--- src/rtl/shifter_pkg.sv ---
// shifter_pkg: op codes and FSM state encoding shared by seq_shifter and shift_step
package shifter_pkg;
  localparam logic [1:0] OP_ROL = 2'd0;
  localparam logic [1:0] OP_SLL = 2'd1;
  localparam logic [1:0] OP_ROR = 2'd2;
  localparam logic [1:0] OP_ASR = 2'd3;
  typedef enum logic [1:0] {IDLE, SHIFT, DONE} state_t;
endpackage

--- src/rtl/shift_step.sv ---
// shift_step: barrel stage shifting acc by k (0..STEP), one mux level per bit of k
module shift_step
  import shifter_pkg::*;
#(
  parameter int WIDTH = 16,
  parameter int STEP  = 1,
  localparam int KW   = $clog2(STEP) + 1
) (
  input  logic [WIDTH-1:0] acc_i,
  input  logic [KW-1:0]    k_i,
  input  logic [1:0]       op_i,
  input  logic             sign_i,
  output logic [WIDTH-1:0] acc_o
);
  for (genvar i = 0; i < KW; i++) begin : g_lvl
    localparam int S = 1 << i;
    logic [WIDTH-1:0] a, sh, y;
    if (i == 0) begin : g_src
      assign a = acc_i;
    end else begin : g_src
      assign a = g_lvl[i-1].y;
    end
    assign sh = op_i == OP_ROL ? {a[WIDTH-S-1:0], a[WIDTH-1 -: S]} :
                op_i == OP_SLL ? {a[WIDTH-S-1:0], {S{1'b0}}} :
                op_i == OP_ROR ? {a[S-1:0], a[WIDTH-1:S]} :
                                 {{S{sign_i}}, a[WIDTH-1:S]};
    assign y = k_i[i] ? sh : a;
  end
  assign acc_o = g_lvl[KW-1].y;
endmodule

--- src/rtl/seq_shifter.sv ---
// seq_shifter: iterative shifter/rotator moving up to STEP positions per clock
module seq_shifter
  import shifter_pkg::*;
#(
  parameter int WIDTH = 16,
  parameter int STEP  = 1
) (
  input  logic                       clk,
  input  logic                       rst,
  input  logic                       in_valid,
  output logic                       in_ready,
  input  logic [WIDTH-1:0]           in_data,
  input  logic [$clog2(WIDTH)-1:0]   in_amt,
  input  logic [1:0]                 in_op,
  output logic                       out_valid,
  input  logic                       out_ready,
  output logic [WIDTH-1:0]           out_data,
  output logic                       busy
);
  localparam int AMT_W = $clog2(WIDTH);
  localparam int KW    = $clog2(STEP) + 1;
  state_t           state_q;
  logic [WIDTH-1:0] acc_q, out_q, step_d;
  logic [AMT_W-1:0] rem_q;
  logic [1:0]       op_q;
  logic             sign_q;
  logic [KW-1:0]    k_d;
  assign k_d = 32'(rem_q) >= STEP ? KW'(STEP) : KW'(rem_q);
  shift_step #(.WIDTH(WIDTH), .STEP(STEP)) u_step (
    .acc_i (acc_q),
    .k_i   (k_d),
    .op_i  (op_q),
    .sign_i(sign_q),
    .acc_o (step_d)
  );
  // out_q is loaded only on entry to DONE so it keeps the last result after the handshake
  always_ff @(posedge clk) begin
    if (rst) begin
      state_q <= IDLE;
      acc_q   <= '0;
      out_q   <= '0;
      rem_q   <= '0;
      op_q    <= OP_ROL;
      sign_q  <= 1'b0;
    end else begin
      case (state_q)
        IDLE: if (in_valid) begin
          acc_q  <= in_data;
          rem_q  <= in_amt;
          op_q   <= in_op;
          sign_q <= in_data[WIDTH-1];
          if (in_amt == '0) begin
            state_q <= DONE;
            out_q   <= in_data;
          end else begin
            state_q <= SHIFT;
          end
        end
        SHIFT: begin
          acc_q <= step_d;
          rem_q <= rem_q - AMT_W'(k_d);
          if (rem_q == AMT_W'(k_d)) begin
            state_q <= DONE;
            out_q   <= step_d;
          end
        end
        DONE: if (out_ready) state_q <= IDLE;
        default: state_q <= IDLE;
      endcase
    end
  end
  assign in_ready  = state_q == IDLE;
  assign out_valid = state_q == DONE;
  assign busy      = state_q != IDLE;
  assign out_data  = out_q;
endmodule

--- config.mk ---
export PLATFORM = ihp-sg13g2
export DESIGN_NAME = seq_shifter
export DESIGN_NICKNAME = d
export VERILOG_FILES = /design/src/rtl/shifter_pkg.sv /design/src/rtl/shift_step.sv /design/src/rtl/seq_shifter.sv
export SDC_FILE = /design/constraint.sdc
export NUM_CORES = 1
export LEC_CHECK = 0
export BUFFER_PORTS_ARGS = -buffer_cell sg13g2_buf_2
export CAP_MARGIN = 20
export CORE_UTILIZATION = 53
export CTS_BUF_LIST = sg13g2_buf_8
export DETAILED_ROUTE_END_ITERATION = 10
export PLACE_DENSITY = 0.8
export SLEW_MARGIN = 20
export SYNTH_ARGS = -nofsm -noshare
export SYNTH_HDL_FRONTEND = slang
export SYNTH_SLANG_ARGS = --single-unit
--- constraint.sdc ---
create_clock -name clk -period 1.1 [get_ports clk]
set_clock_uncertainty 0.05 [all_clocks]
set_input_delay 0.055 -clock clk [delete_from_list [all_inputs] [get_ports clk]]
set_output_delay 0.055 -clock clk [all_outputs]
set_load 0.05 [all_outputs]
--- ihp-sg13g2_excerpts/config.mk ---
# Excerpt of ihp-sg13g2/config.mk
# The design's config.mk overrides what is set with ?=.
export DONT_USE_CELLS += \
sg13g2_lgcp_1 \
sg13g2_sighold \
sg13g2_slgcp_1 \
sg13g2_dfrbp_2
export IO_PLACER_V ?= Metal2
export IO_PLACER_H ?= Metal3
export MIN_ROUTING_LAYER    ?= Metal2
export MAX_ROUTING_LAYER    ?= Metal5
--- ihp-sg13g2_excerpts/tech.lef ---
# Excerpt of ihp-sg13g2/lef/sg13g2_tech.lef
LAYER Metal2
  TYPE ROUTING ;
  DIRECTION VERTICAL ;
  PITCH 0.48 ;
  WIDTH 0.20 ;
END Metal2
LAYER Metal3
  TYPE ROUTING ;
  DIRECTION HORIZONTAL ;
  PITCH 0.42 ;
  WIDTH 0.20 ;
END Metal3
LAYER Metal4
  TYPE ROUTING ;
  DIRECTION VERTICAL ;
  PITCH 0.48 ;
  WIDTH 0.20 ;
END Metal4
LAYER Metal5
  TYPE ROUTING ;
  DIRECTION HORIZONTAL ;
  PITCH 0.42 ;
  WIDTH 0.20 ;
END Metal5
# Excerpt of ihp-sg13g2/lef/sg13g2_stdcell.lef
SITE CoreSite
  CLASS CORE ;
  SIZE 0.48 BY 3.78 ;
END CoreSite
--- ihp-sg13g2_excerpts/setRC.tcl ---
# Excerpt of ihp-sg13g2/setRC.tcl
# kohm/um and pF/um, for estimates until the routed wires are extracted.
set_layer_rc -layer Metal2 -resistance 2.53519E-03 -capacitance 1.69121E-04
set_layer_rc -layer Metal3 -resistance 1.54329E-03 -capacitance 1.82832E-04
set_layer_rc -layer Metal4 -resistance 6.31424E-04 -capacitance 1.66454E-04
set_layer_rc -layer Metal5 -resistance 6.84051E-04 -capacitance 8.57431E-05
set_wire_rc -signal -resistance 2.07259E-03 -capacitance 1.73072E-04
set_wire_rc -clock -resistance 2.48603E-03 -capacitance 1.44812E-04
--- ihp-sg13g2_excerpts/cells.lib ---
/* An excerpt, not the whole library; the values are those that the flow read. Cells: for some kinds
   of gate, the type with the most total area after synthesis of the first run. Some cells of the
   worst setup path after synthesis of the first run are included. Some of that path's arcs have
   their delay table, with only the index points near the path's slews and loads. Where several
   tables fit an arc's edges, the slowest sets its delay; tables that set no delay on this path are
   left out. The other tables are samples, cut to their first index points. Other cells, attributes
   and tables are omitted. */
/* ihp-sg13g2/lib/sg13g2_stdcell_typ_1p20V_25C.lib */
library (sg13g2_stdcell_typ_1p20V_25C) {
  delay_model : table_lookup;
  capacitive_load_unit (1,pf);
  leakage_power_unit : "1pW";
  time_unit : "1ns";
  voltage_unit : "1V";
  nom_temperature : 25;
  nom_voltage : 1.2;
  operating_conditions (sg13g2_stdcell_typ_1p20V_25C) {
    process : 1;
    temperature : 25;
    voltage : 1.2;
  }
  power_lut_template (POWER_7x7ds1) {
    variable_1 : input_transition_time;
    variable_2 : total_output_net_capacitance;
  }
  lu_table_template (TIMING_DELAY_7x7ds1) {
    variable_1 : input_net_transition;
    variable_2 : total_output_net_capacitance;
  }
  power_lut_template (passive_POWER_7x1ds1) {
    variable_1 : input_transition_time;
  }
  cell (sg13g2_a21oi_1) {
    area : 9.072;
    cell_leakage_power : 114.477;
    pin (Y) {
      direction : "output";
      function : "!((A1*A2)+B1)";
      max_capacitance : 0.3;
    }
    pin (A1) {
      direction : "input";
      capacitance : 0.00301392;
    }
    pin (A2) {
      direction : "input";
      capacitance : 0.00304949;
    }
    pin (B1) {
      direction : "input";
      capacitance : 0.00287829;
    }
  }
  cell (sg13g2_a221oi_1) {
    area : 14.5152;
    pin (Y) {
      direction : "output";
      function : "!((A1*A2)+(B1*B2)+C1)";
      max_capacitance : 0.3;
      timing () {
        related_pin : "A1";
        timing_sense : negative_unate;
        timing_type : combinational;
        when : "(A2 * B1 * !B2 * !C1)";
        cell_rise (TIMING_DELAY_7x7ds1) {
          index_1 ("0.0186, 0.0966");
          index_2 ("0.001, 0.0234");
          values ( \
            "0.10679, 0.30735", \
            "0.135137, 0.3378" \
          );
        }
      }
    }
    pin (A1) {
      direction : "input";
      capacitance : 0.00296655;
    }
    pin (A2) {
      direction : "input";
      capacitance : 0.00300247;
    }
    pin (B1) {
      direction : "input";
      capacitance : 0.00292453;
    }
    pin (B2) {
      direction : "input";
      capacitance : 0.00302059;
    }
    pin (C1) {
      direction : "input";
      capacitance : 0.0028559;
    }
  }
  cell (sg13g2_buf_4) {
    area : 14.5152;
    pin (X) {
      direction : "output";
      function : "A";
      max_capacitance : 1.2;
      timing () {
        related_pin : "A";
        timing_sense : positive_unate;
        timing_type : combinational;
        cell_fall (TIMING_DELAY_7x7ds1) {
          index_1 ("0.0186, 0.0966");
          index_2 ("0.001, 0.0936");
          values ( \
            "0.0624446, 0.126646", \
            "0.0998451, 0.165055" \
          );
        }
      }
    }
    pin (A) {
      direction : "input";
      capacitance : 0.00370215;
    }
  }
  cell (sg13g2_buf_8) {
    area : 23.5872;
    pin (X) {
      direction : "output";
      function : "A";
      max_capacitance : 2.4;
      timing () {
        related_pin : "A";
        timing_sense : positive_unate;
        timing_type : combinational;
        cell_fall (TIMING_DELAY_7x7ds1) {
          index_1 ("0.0186, 0.0966");
          index_2 ("0.001, 0.1872");
          values ( \
            "0.0630408, 0.128584", \
            "0.100198, 0.166951" \
          );
        }
      }
    }
    pin (A) {
      direction : "input";
      capacitance : 0.00856578;
    }
  }
  cell (sg13g2_dfrbpq_1) {
    area : 48.9888;
    cell_leakage_power : 510.516;
    pin (Q) {
      direction : "output";
      function : "IQ";
      max_capacitance : 0.3;
      timing () {
        related_pin : "CLK";
        timing_sense : non_unate;
        timing_type : rising_edge;
        cell_fall (TIMING_DELAY_7x7ds1) {
          index_1 ("0.0186, 0.0966, 0.174");
          index_2 ("0.001, 0.0234");
          values ( \
            "0.154285, 0.209118", \
            "0.191894, 0.246853", \
            "0.217177, 0.272107" \
          );
        }
      }
    }
    pin (CLK) {
      direction : "input";
      capacitance : 0.00276968;
      internal_power () {
        rise_power (passive_POWER_7x1ds1) {
          index_1 ("0.0186, 0.0966");
          values ( \
            "0.0110468, 0.0106605" \
          );
        }
      }
    }
    pin (D) {
      direction : "input";
      capacitance : 0.00141962;
    }
    pin (RESET_B) {
      direction : "input";
      capacitance : 0.00508666;
    }
    ff (IQ,IQN) {
      clear : "RESET_B'";
      clocked_on : "CLK";
      next_state : "D";
    }
  }
  cell (sg13g2_mux2_1) {
    area : 18.144;
    cell_leakage_power : 246.339;
    pin (X) {
      direction : "output";
      function : "(!S*A0)+(S*A1)";
      max_capacitance : 0.3;
      internal_power () {
        related_pin : "S";
        rise_power (POWER_7x7ds1) {
          index_1 ("0.0186, 0.0966, 0.174");
          index_2 ("0.001, 0.0234, 0.039");
          values ( \
            "0.00907677, 0.00945737, 0.00948487", \
            "0.00898543, 0.00934673, 0.00940513", \
            "0.00895423, 0.00924473, 0.00930633" \
          );
        }
      }
    }
    pin (A0) {
      direction : "input";
      capacitance : 0.00278055;
    }
    pin (A1) {
      direction : "input";
      capacitance : 0.00288461;
    }
    pin (S) {
      direction : "input";
      capacitance : 0.00505031;
    }
  }
  cell (sg13g2_nor3_1) {
    area : 9.072;
    cell_leakage_power : 95.0841;
    pin (Y) {
      direction : "output";
      function : "!(A+B+C)";
      max_capacitance : 0.3;
      timing () {
        related_pin : "B";
        timing_sense : negative_unate;
        timing_type : combinational;
        cell_fall (TIMING_DELAY_7x7ds1) {
          index_1 ("0.0966, 0.174");
          index_2 ("0.001, 0.0234");
          values ( \
            "0.0555303, 0.123415", \
            "0.071386, 0.158705" \
          );
        }
      }
    }
    pin (A) {
      direction : "input";
      capacitance : 0.00301098;
    }
    pin (B) {
      direction : "input";
      capacitance : 0.00302226;
    }
    pin (C) {
      direction : "input";
      capacitance : 0.00289876;
    }
  }
  cell (sg13g2_o21ai_1) {
    area : 9.072;
    cell_leakage_power : 126.64;
    pin (Y) {
      direction : "output";
      function : "!((A1+A2)*B1)";
      max_capacitance : 0.3;
    }
    pin (A1) {
      direction : "input";
      capacitance : 0.00337155;
    }
    pin (A2) {
      direction : "input";
      capacitance : 0.0033406;
    }
    pin (B1) {
      direction : "input";
      capacitance : 0.00320963;
    }
  }
  cell (sg13g2_or2_1) {
    area : 9.072;
    pin (X) {
      direction : "output";
      function : "(A+B)";
      max_capacitance : 0.3;
      timing () {
        related_pin : "A";
        timing_sense : positive_unate;
        timing_type : combinational;
        cell_fall (TIMING_DELAY_7x7ds1) {
          index_1 ("0.0186, 0.0966, 0.174");
          index_2 ("0.001, 0.0234");
          values ( \
            "0.0927283, 0.157376", \
            "0.122088, 0.187558", \
            "0.142595, 0.209748" \
          );
        }
      }
    }
    pin (A) {
      direction : "input";
      capacitance : 0.00246875;
    }
    pin (B) {
      direction : "input";
      capacitance : 0.00229712;
    }
  }
  cell (sg13g2_or3_1) {
    area : 12.7008;
    pin (X) {
      direction : "output";
      function : "(A+B+C)";
      max_capacitance : 0.3;
      timing () {
        related_pin : "B";
        timing_sense : positive_unate;
        timing_type : combinational;
        cell_fall (TIMING_DELAY_7x7ds1) {
          index_1 ("0.0186, 0.0966");
          index_2 ("0.001, 0.0234");
          values ( \
            "0.128107, 0.203094", \
            "0.156272, 0.231527" \
          );
        }
      }
    }
    pin (A) {
      direction : "input";
      capacitance : 0.00259423;
    }
    pin (B) {
      direction : "input";
      capacitance : 0.00252763;
    }
    pin (C) {
      direction : "input";
      capacitance : 0.00240308;
    }
  }
}
The excerpt's cells in the synthesized netlist of the first run:

Cells by type
* dfrbpq_1: number 41, area 2008.5 um2
* mux2_1: number 28, area 508.0 um2
* a21oi_1: number 37, area 335.7 um2
* nor3_1: number 31, area 281.2 um2
* a221oi_1: number 18, area 261.3 um2
* o21ai_1: number 23, area 208.7 um2
* buf_8: number 4, area 94.3 um2
* buf_4: number 6, area 87.1 um2
* or2_1: number 3, area 27.2 um2
* or3_1: number 2, area 25.4 um2
* types not in the excerpt (17): number 81, area 711.1 um2
* total: number 274, area 4548.6 um2

Slew, load and delay along the worst setup path after synthesis of the first run:

OpenSTA, ideal clock, no wires.

* kind: register to register
* clock arrival at the launching flip-flop: 0.0000 ns

Arc by arc
* dfrbpq_1: timing arc CLK -> Q, edge in and out rise -> fall, slew at the input 0.0000 ns, fanout 1, load 0.0084 pF, arc delay 0.1635 ns
* buf_8: timing arc A -> X, edge in and out fall -> fall, slew at the input 0.0358 ns, fanout 9, load 0.0246 pF, arc delay 0.0796 ns
* or2_1: timing arc A -> X, edge in and out fall -> fall, slew at the input 0.0254 ns, fanout 1, load 0.0036 pF, arc delay 0.1026 ns
* buf_4: timing arc A -> X, edge in and out fall -> fall, slew at the input 0.0297 ns, fanout 4, load 0.0611 pF, arc delay 0.1095 ns
* or3_1: timing arc B -> X, edge in and out fall -> fall, slew at the input 0.0602 ns, fanout 1, load 0.0036 pF, arc delay 0.1517 ns
* buf_4: timing arc A -> X, edge in and out fall -> fall, slew at the input 0.0362 ns, fanout 7, load 0.0264 pF, arc delay 0.0886 ns
* buf_8: timing arc A -> X, edge in and out fall -> fall, slew at the input 0.0354 ns, fanout 10, load 0.0297 pF, arc delay 0.0812 ns
* a221oi_1: timing arc A1 -> Y, edge in and out fall -> rise, slew at the input 0.0272 ns, fanout 1, load 0.0030 pF, arc delay 0.1280 ns
* nor3_1: timing arc B -> Y, edge in and out rise -> fall, slew at the input 0.1110 ns, fanout 1, load 0.0014 pF, arc delay 0.0598 ns

* arrival: 0.9644 ns
* required time: 0.9244 ns
* path slack: -0.0400 ns

==> results of run 1 <==
==> layout make-up <==
type | instances | share of cell area
tie | 41 | 0.05206
clock inverter | 7 | 0.006667
sequential | 41 | 0.3524
inverter | 7 | 0.006667
clock buffer | 9 | 0.03714
timing repair buffer | 94 | 0.1616
multi-input combinational | 199 | 0.3835
==> critical path, stage by stage, from the launching register on <==
cell and delay, ns:
sg13g2_dfrbpq_2 0.19, sg13g2_buf_1 0.08, sg13g2_or3_1 0.17, sg13g2_or2_1 0.14
sg13g2_buf_2 0.10, sg13g2_a221oi_1 0.20, sg13g2_nor3_1 0.07
==> cell usage after synthesis (5+ instances only) <==
cell type / number
sg13g2_mux2_1: 28
sg13g2_buf_1: 10
sg13g2_nor3_1: 31
sg13g2_and2_1: 15
sg13g2_inv_1: 7
sg13g2_nand2_1: 5
sg13g2_nand3_1: 8
sg13g2_a21oi_1: 37
sg13g2_o21ai_1: 23
sg13g2_buf_2: 6
sg13g2_dfrbpq_1: 41
sg13g2_a221oi_1: 18
sg13g2_buf_4: 6
sg13g2_nor2_1: 9
==> cells by family after synthesis <==
group | count (synthesis) | synth area share
AND/OR/NAND/NOR | 87 | 0.1763
AO/OA/AOI/OAI | 84 | 0.1926
flip-flops | 41 | 0.4416
buffers and inverters | 33 | 0.07619
multiplexers | 28 | 0.1117
other | 1 | 0.001596
==> final timing paths <==
check / start / endpoint / slack, ns / cells after the start
max: rem_q[3]$_SDFFE_PP0P_ / out_data[2]$_SDFFE_PP0P_ / -0.02 / 6
min: in_op[0] / op_q[0]$_SDFFE_PP0P_ / 0.008 / 3
max reg2reg: rem_q[3]$_SDFFE_PP0P_ / out_data[2]$_SDFFE_PP0P_ / -0.02 / 6
min reg2reg: out_data[15]$_SDFFE_PP0P_ / out_data[15]$_SDFFE_PP0P_ / 0.25 / 2
==> what timing repair did <==
action / CTS / global route
pin swaps: 8 / 14
setup endpoints to repair: 8 / 30
gates resized for setup: 3 / 5
hold buffers: 0 / 0
setup buffers: 1 / 3
==> flip-flops by register name (all words and copies together), names as in the netlist <==
register,cells
acc_q,16
op_q,2
out_data,16
state_q,2
sign_q,1
rem_q,4
==> stage by stage <==
step                std cells  worst slack [ns]  setup TNS [ns]  instance area [um^2]    util
floorplan                 314          -0.02208         -0.1539                  4879       -
global placement          378           0.01610               0                  5398  0.6456
detailed placement        378          -0.01832        -0.07971                  5398  0.6456
CTS                       395         0.0007208               0                  5661  0.6771
global route              398          -0.08849          -1.015                  5715  0.6836
finish                    398          -0.01864        -0.04329                  5715  0.6836
==> metal layers <==
metal | share of wire | global-route usage
Metal4 | 0.045 | 0
Metal2 | 0.53 | 0.2023
Metal5 | 0 | 0
Metal3 | 0.42 | 0.1164
==> power groups by stage <==
| stage | Combinational [uW] | Sequential [uW] | Clock [uW] |
|---|---|---|---|
| after global routing | 1090 | 2350 | 1090 |
| after CTS | 983 | 2330 | 1030 |
| after global placement | 963 | 2340 | 0 |
| after detailed placement | 977 | 2350 | 0 |
| after floorplan | 635 | 2430 | 0 |
| final | 1000 | 2330 | 1010 |
==> reports/metrics.sh, run 1 <==
TIMING.FINAL.SETUP_VIOLATIONS=4
DRT_FIRST_PASS_ITERS=4
SYNTHTOLAYOUTAREAGROWTH_PCT=25.65
AREA.SEQUENTIAL_UM2=2014
DRCVIOLATIONCOUNT=0
SYNTH.TOP_CELL.AREA_SHARE=0.4416
MULTI_INPUT_COMB_AREA_UM2=2192
MOST_COMMON_LIBRARY_CELL_IN_THE_LAYOUT_IGNORING_FILL_AND_TAPS='sg13g2_buf_2'
POWER_DENSITY_nW_PER_UM2=760.8
FIRST_PASS_GRT_WIRE_LENGTH_MM=13.86
REPORT.FINAL.HOLD_VIOL_COUNT=0
LAYOUT.NETS=419
DR_WL_METAL3_MM=3.820
SYNTH_TOP_CELLS_BY_AREA='sg13g2_dfrbpq_1, sg13g2_mux2_1, sg13g2_a21oi_1, sg13g2_nor3_1, sg13g2_a221oi_1'
WL_METAL4_UM=407
SLEW-LIMIT-HEADROOM=0.9189
P_SWITCHING_uW=1035
TAP-CELL-COUNT=0
SYNTH.LARGEST_AREA_CELL='sg13g2_dfrbpq_1'
CTS_ROOT_BUFFER='sg13g2_buf_8'
NUMBER_OF_BUFFERS_CREATED_BY_CTS=9
ROUTE.ANTENNA.REMAINING_NETS=0
WORST_PATH_SETUP_SLACK_AFTER_ROUTING_NS=-0.01864
GRT_PASS1_VIAS=2300
ROUTE.LAYER.METAL2.WL_MM=4.795
YS_FF_LATCH=41
TOTAL_POWER_uW=4348
GRT_MAX_DEGREE=9
IO_BUFFER_COUNT=44
MIN_PERIOD_OVER_PERIOD=1.017
POST_SYNTH_INSTANCE_AREA_UM2=4549
WORST_PIN_SLEW_NS=0.2034
FINAL_LAYOUT_SIZE_SUFFIX_GT1_FRAC=0.2035
CLKSLEWWORSTSETUPHOLDPATHS_NS=0.03
SETUP.WORST_PATH.CLASS='reg -> reg'
SWSHARE=0.2380
CTS_TREE='built'
CLK-INSERTION-DELAY-LATE_NS=0.17
FAILED_CHECKS='setup timing'
NUMBER_OF_VIAS_PER_CELL=5.947
POWER.IR.VDD_WORST_mV=4.711
VIAS=2367
SEQ_AREA_FRAC_SYNTH=0.4416
POST-ROUTE-MIN-PERIOD_NS=1.119
SYNTH-WARNING-COUNT=1
PWR-SHARE-COMB=0.231
DIEWIDTH_UM=127.6
CTS_BUFFER_DEPTH=2
FANOUT_VIOLATIONS=0
DIE_HEIGHT_UM=127.6
GP_CONGESTION=0.4870
POST_SYNTH_NUM_CELL_TYPES=27
YOSYS_MOST_USED_DFF='sg13g2_dfrbpq_1'
SEQ_POWER_SHARE=0.537
SYNTH_AREA_PER_CELL_UM2=16.60
GRT_SETUP_UNREPAIRED='yes'
FINAL_MAX_SLEW_VIOLATION_COUNT=0
GRT_ANTENNA_BEFORE_REPAIR=0
WORST-PATH-MAX-FANOUT=4
DRT-INITIAL-DRC-COUNT=201
H_TREE_LVLS=3
DRT_WL_TOTAL_MM=9.024
GRT-OVFL-TOTAL=0
POST_DRT_WL_PER_CELL_UM=22.67
WORST-ENDPOINT-REQUIRED_NS=1.10
P_CLK_FRAC=0.232
NUM_ROWS=24
STATUS='finished, violations left'
FLOORPLAN.INITIALDENSITY=0.5441
PLACE_HPWL_MM=7.197
NUMBER_OF_I_O_PINS=45
CRITICAL_PATH_ARRIVAL_NS=1.12
CORE_AREA_UM2=8361
POWER.LEAKAGE_uW=0.2005
END_KIND='register'
INSERTEDDIODECOUNT=0
CELLS_AFTER_SYNTH=274
INTERNAL_POWER_uW=3313
CRITICAL_PATH.STARTPOINT_TYPE='register'
LAYOUT.CELLS.MOST_COMMON_LIST='sg13g2_buf_2, sg13g2_tiehi, sg13g2_dfrbpq_1, sg13g2_a21oi_1, sg13g2_nor3_1'
FINAL_WORST_HOLD_SLACK_NS=0.008379
DESIGN.DIE.AREA_UM2=16290
FINAL.FILL_COUNT=418
MAX_CLOCK_FREQ_MHz=893.9
TRITONCTS_NUM_SINKS=41
CAP_VIOLATIONS=0
GRT_UTIL_ALL_LAYERS=0.07710
HOLDCRITPATHCLASS='in -> reg'
(Power assumes the default switching activity.)
==> run 2: changes to the inputs <==
--- a/config.mk
+++ b/config.mk
@@ -7,11 +7,12 @@
 export LEC_CHECK = 0
 export BUFFER_PORTS_ARGS = -buffer_cell sg13g2_buf_2
 export CAP_MARGIN = 20
-export CORE_UTILIZATION = 53
+export CORE_UTILIZATION = 52
 export CTS_BUF_LIST = sg13g2_buf_8
 export DETAILED_ROUTE_END_ITERATION = 10
-export PLACE_DENSITY = 0.8
+export PLACE_DENSITY = 0.79
 export SLEW_MARGIN = 20
 export SYNTH_ARGS = -nofsm -noshare
 export SYNTH_HDL_FRONTEND = slang
+export SYNTH_HIERARCHICAL = 1
 export SYNTH_SLANG_ARGS = --single-unit
==> run 2 against run 1 <==
Against the previous run:
- the flow still finishes with violations (setup timing)
- die area down 1.3%
- power up 26%
- final cell count up 6.8%
- design area up 0.51%
==> reports/metrics.sh, run 2 <==
IO_BUFFER_COUNT=44
FINAL.FILL_COUNT=378
FANOUT_VIOLATIONS=0
CRITICAL_PATH.STARTPOINT_TYPE='register'
WORST-ENDPOINT-REQUIRED_NS=1.10
SETUP.WORST_PATH.CLASS='reg -> reg'
CRITICAL_PATH.MAX_STAGE_DELAY_NS=0.18
TAP-CELL-COUNT=0
ROUTE.ANTENNA.REMAINING_NETS=0
PLACE_HPWL_MM=6.735
MULTIPLEXER_SHARE_OF_THE_SYNTHESIZED_AREA=0.01242
WORST_HOLD_STARTPOINT='in_op[0]'
CLK-INSERTION-DELAY-LATE_NS=0.17
COMBINATIONAL_FAMILY_WITH_THE_MOST_AREA_AFTER_SYNTHESIS='compound AO/OA/AOI/OAI gates'
MAX_CLOCK_FREQ_MHz=834.4
WORST_PIN_SLEW_NS=0.2063
DESIGN.DIE.AREA_UM2=16080
GRT-OVFL-TOTAL=0
WL_METAL4_UM=291
YS_FF_LATCH=41
SYNTH.LARGEST_AREA_CELL='sg13g2_dfrbpq_1'
FINAL_MAX_SLEW_VIOLATION_COUNT=0
POST_DRT_WL_PER_CELL_UM=22.16
GP_CONGESTION=0.5058
DRT-INITIAL-DRC-COUNT=197
POST-ROUTE-MIN-PERIOD_NS=1.198
HOLDCRITPATHCLASS='in -> reg'
SYNTH_TOP_CELLS_BY_AREA='sg13g2_dfrbpq_1, sg13g2_a21oi_1, sg13g2_inv_1, sg13g2_a22oi_1, sg13g2_nor2b_1'
CPMAXSTAGEDELAYCELL='sg13g2_dfrbpq_1'
FIRST_PASS_GRT_WIRE_LENGTH_MM=14.37
GRT_SETUP_UNREPAIRED='yes'
DRT_FIRST_PASS_ITERS=4
SLEW-LIMIT-HEADROOM=0.9177
FINAL_LAYOUT_SIZE_SUFFIX_GT1_FRAC=0.3059
STATUS='finished, violations left'
VIAS=2365
REPORT.FINAL.HOLD_VIOL_COUNT=0
NUM_ROWS=23
FLOORPLAN.INITIALDENSITY=0.5526
CAP_VIOLATIONS=0
POST_SYNTH_NUM_CELL_TYPES=31
NUMBER_OF_I_O_PINS=45
DR_WL_METAL3_MM=3.900
POWER.LEAKAGE_uW=0.1764
NUMBER_OF_VIAS_PER_CELL=5.565
GRT_MAX_DEGREE=9
MIN_PERIOD_OVER_PERIOD=1.089
CTS_ROOT_BUFFER='sg13g2_buf_8'
CLKSLEWWORSTSETUPHOLDPATHS_NS=0.03
END_KIND='register'
TOTAL_POWER_uW=5475
NUMBER_OF_BUFFERS_CREATED_BY_CTS=9
CELLS_AFTER_SYNTH=297
CRITICAL_PATH.STARTPOINT='rem_q[3]$_SDFFE_PP0P_'
INSERTEDDIODECOUNT=0
H_TREE_LVLS=3
WORST-PATH-MAX-FANOUT=6
DRCVIOLATIONCOUNT=0
DIE_HEIGHT_UM=126.8
MULTI_INPUT_COMB_AREA_UM2=1911
YOSYS.AREA_SHARE.XOR_XNOR=0
ROUTE.LAYER.METAL2.WL_MM=5.226
CTS_TREE='built'
MOST_COMMON_LIBRARY_CELL_IN_THE_LAYOUT_IGNORING_FILL_AND_TAPS='sg13g2_buf_2'
YOSYS_MOST_USED_DFF='sg13g2_dfrbpq_1'
CORE_AREA_UM2=7929
AREA.SEQUENTIAL_UM2=2014
GRT_UTIL_ALL_LAYERS=0.08045
POST_SYNTH_INSTANCE_AREA_UM2=4382
R2R_START='rem_q[3]$_SDFFE_PP0P_'
CRIT_CHAIN='or2_1 -> nand2b_2 -> buf_8 -> buf_2 -> nor2_1 -> a21oi_1 -> inv_1 -> a21oi_1 -> o21ai_1 -> a22oi_1'
CTS_BUFFER_DEPTH=2
LAYOUT.CELLS.MOST_COMMON_LIST='sg13g2_buf_2, sg13g2_inv_1, sg13g2_tiehi, sg13g2_a21oi_1, sg13g2_dfrbpq_1'
SETUP-TNS-FINAL_NS=-1.333
SYNTH-SIMPLE-AREA-SHARE=0.1586
SYNTHTOLAYOUTAREAGROWTH_PCT=31.10
LAYOUT.NETS=446
GRT_PASS1_VIAS=2400
DIEWIDTH_UM=126.8
POWER_DENSITY_nW_PER_UM2=953.1
SYNTH.MOST_COMMON_CELL='sg13g2_a21oi_1'
TRITONCTS_NUM_SINKS=41
DRT_WL_TOTAL_MM=9.418
SYNTH.TOP_CELL.AREA_SHARE=0.4585
SYNTH_COMMONEST_CELLS='sg13g2_a21oi_1, sg13g2_inv_1, sg13g2_dfrbpq_1'
FRACTION_OF_THE_MAPPED_NETLIST_AREA_IN_COMPOUND_GATES=0.2239
WORST_PATH_SETUP_SLACK_AFTER_ROUTING_NS=-0.09842
SYNTH-WARNING-COUNT=4
CRITICAL_PATH.MOST_COMMON_CELL='sg13g2_a21oi_1'
FAILED_CHECKS='setup timing'
TIMING.FINAL.SETUP_VIOLATIONS=29
CRITICAL_PATH_ARRIVAL_NS=1.20
FINAL_WORST_HOLD_SLACK_NS=0.009094
POWER.IR.VDD_WORST_mV=7.341
GRT_ANTENNA_BEFORE_REPAIR=0
SYNTH_AREA_PER_CELL_UM2=14.75
SEQ_AREA_FRAC_SYNTH=0.4585
[run 2: cell types whose count changed in the layout (fill, tap and decap cells not counted), sizes merged, moves of 2 or more]
cell / change
inv: +43
nand2b: -2
nor3: -24
mux2: -25
nand2: +4
a221oi: -13
o21ai: -9
nor2: +14
nand3: -5
a21oi: +23
a22oi: +16
nor2b: +20
and2: -13
[run 2: logic make-up after synthesis]
family | after synthesis
buffers and inverters | 73
multiplexers | 3
AO/OA/AOI/OAI | 100
flip-flops | 41
other | 1
AND/OR/NAND/NOR | 79
[run 2: repair_timing]
action	4_1_cts	5_1_grt
pin swaps	1	25
endpoints found under the hold margin	0	0
hold buffers	0	0
setup buffers	5	6
endpoints found under the setup margin	25	36
resized for setup	10	53
[run 2: final cells by class]
class                   count  area share
repair buffers             95      0.1718
tie cells                  41     0.05180
multi-input cells         182      0.3326
clock inverters             7    0.006633
clock buffers               9     0.03696
flip-flops and latches     41      0.3506
inverters                  50     0.04959
[run 2: worst max-delay path: cells and delay by family, from the launching register on]
kind	cells	cell delay, ns
simple gates	3	0.34
buf+inv	3	0.25
compound gates	4	0.24
flops	1	0.18
[run 2: routing by layer]
metal   global-route usage  vias to the layer above  part of all wire
Metal5                   0                        -                 0
Metal4            0.001187                        0             0.031
Metal3              0.1216                       62              0.41
Metal2              0.2099                     1071              0.55
Metal1                   -                     1232                 -
[run 2: metrics by stage]
stage | instances | cell area, um^2 | setup WS, ns | util
5_1_grt | 425 | 5744 | -0.1934 | 0.7245
4_1_cts | 421 | 5452 | -0.03376 | 0.6876
2_1_floorplan | 337 | 4679 | -0.1098 | -
6_report | 425 | 5744 | -0.09842 | 0.7245
3_5_place_dp | 400 | 5113 | -0.04388 | 0.6449
3_3_place_gp | 400 | 5113 | -0.01181 | 0.6449
[run 2: worst paths after layout]
| kind | slack (ns) | endpoint | cells after the start |
|---|---|---|---|
| worst max-delay path | -0.1 | out_data[12]$_SDFFE_PP0P_ | 10 |
| worst max register to register | -0.1 | out_data[12]$_SDFFE_PP0P_ | 10 |
| worst min register to register | 0.25 | out_data[2]$_SDFFE_PP0P_ | 2 |
| worst min-delay path | 0.009 | op_q[0]$_SDFFE_PP0P_ | 3 |
[run 2: report_power, final]
part           total [uW]  switching, uW  internal [uW]
combinational        1860           1110            754
sequential           2580            144           2440
clock                1030            411            620
total                5470           1660           3810
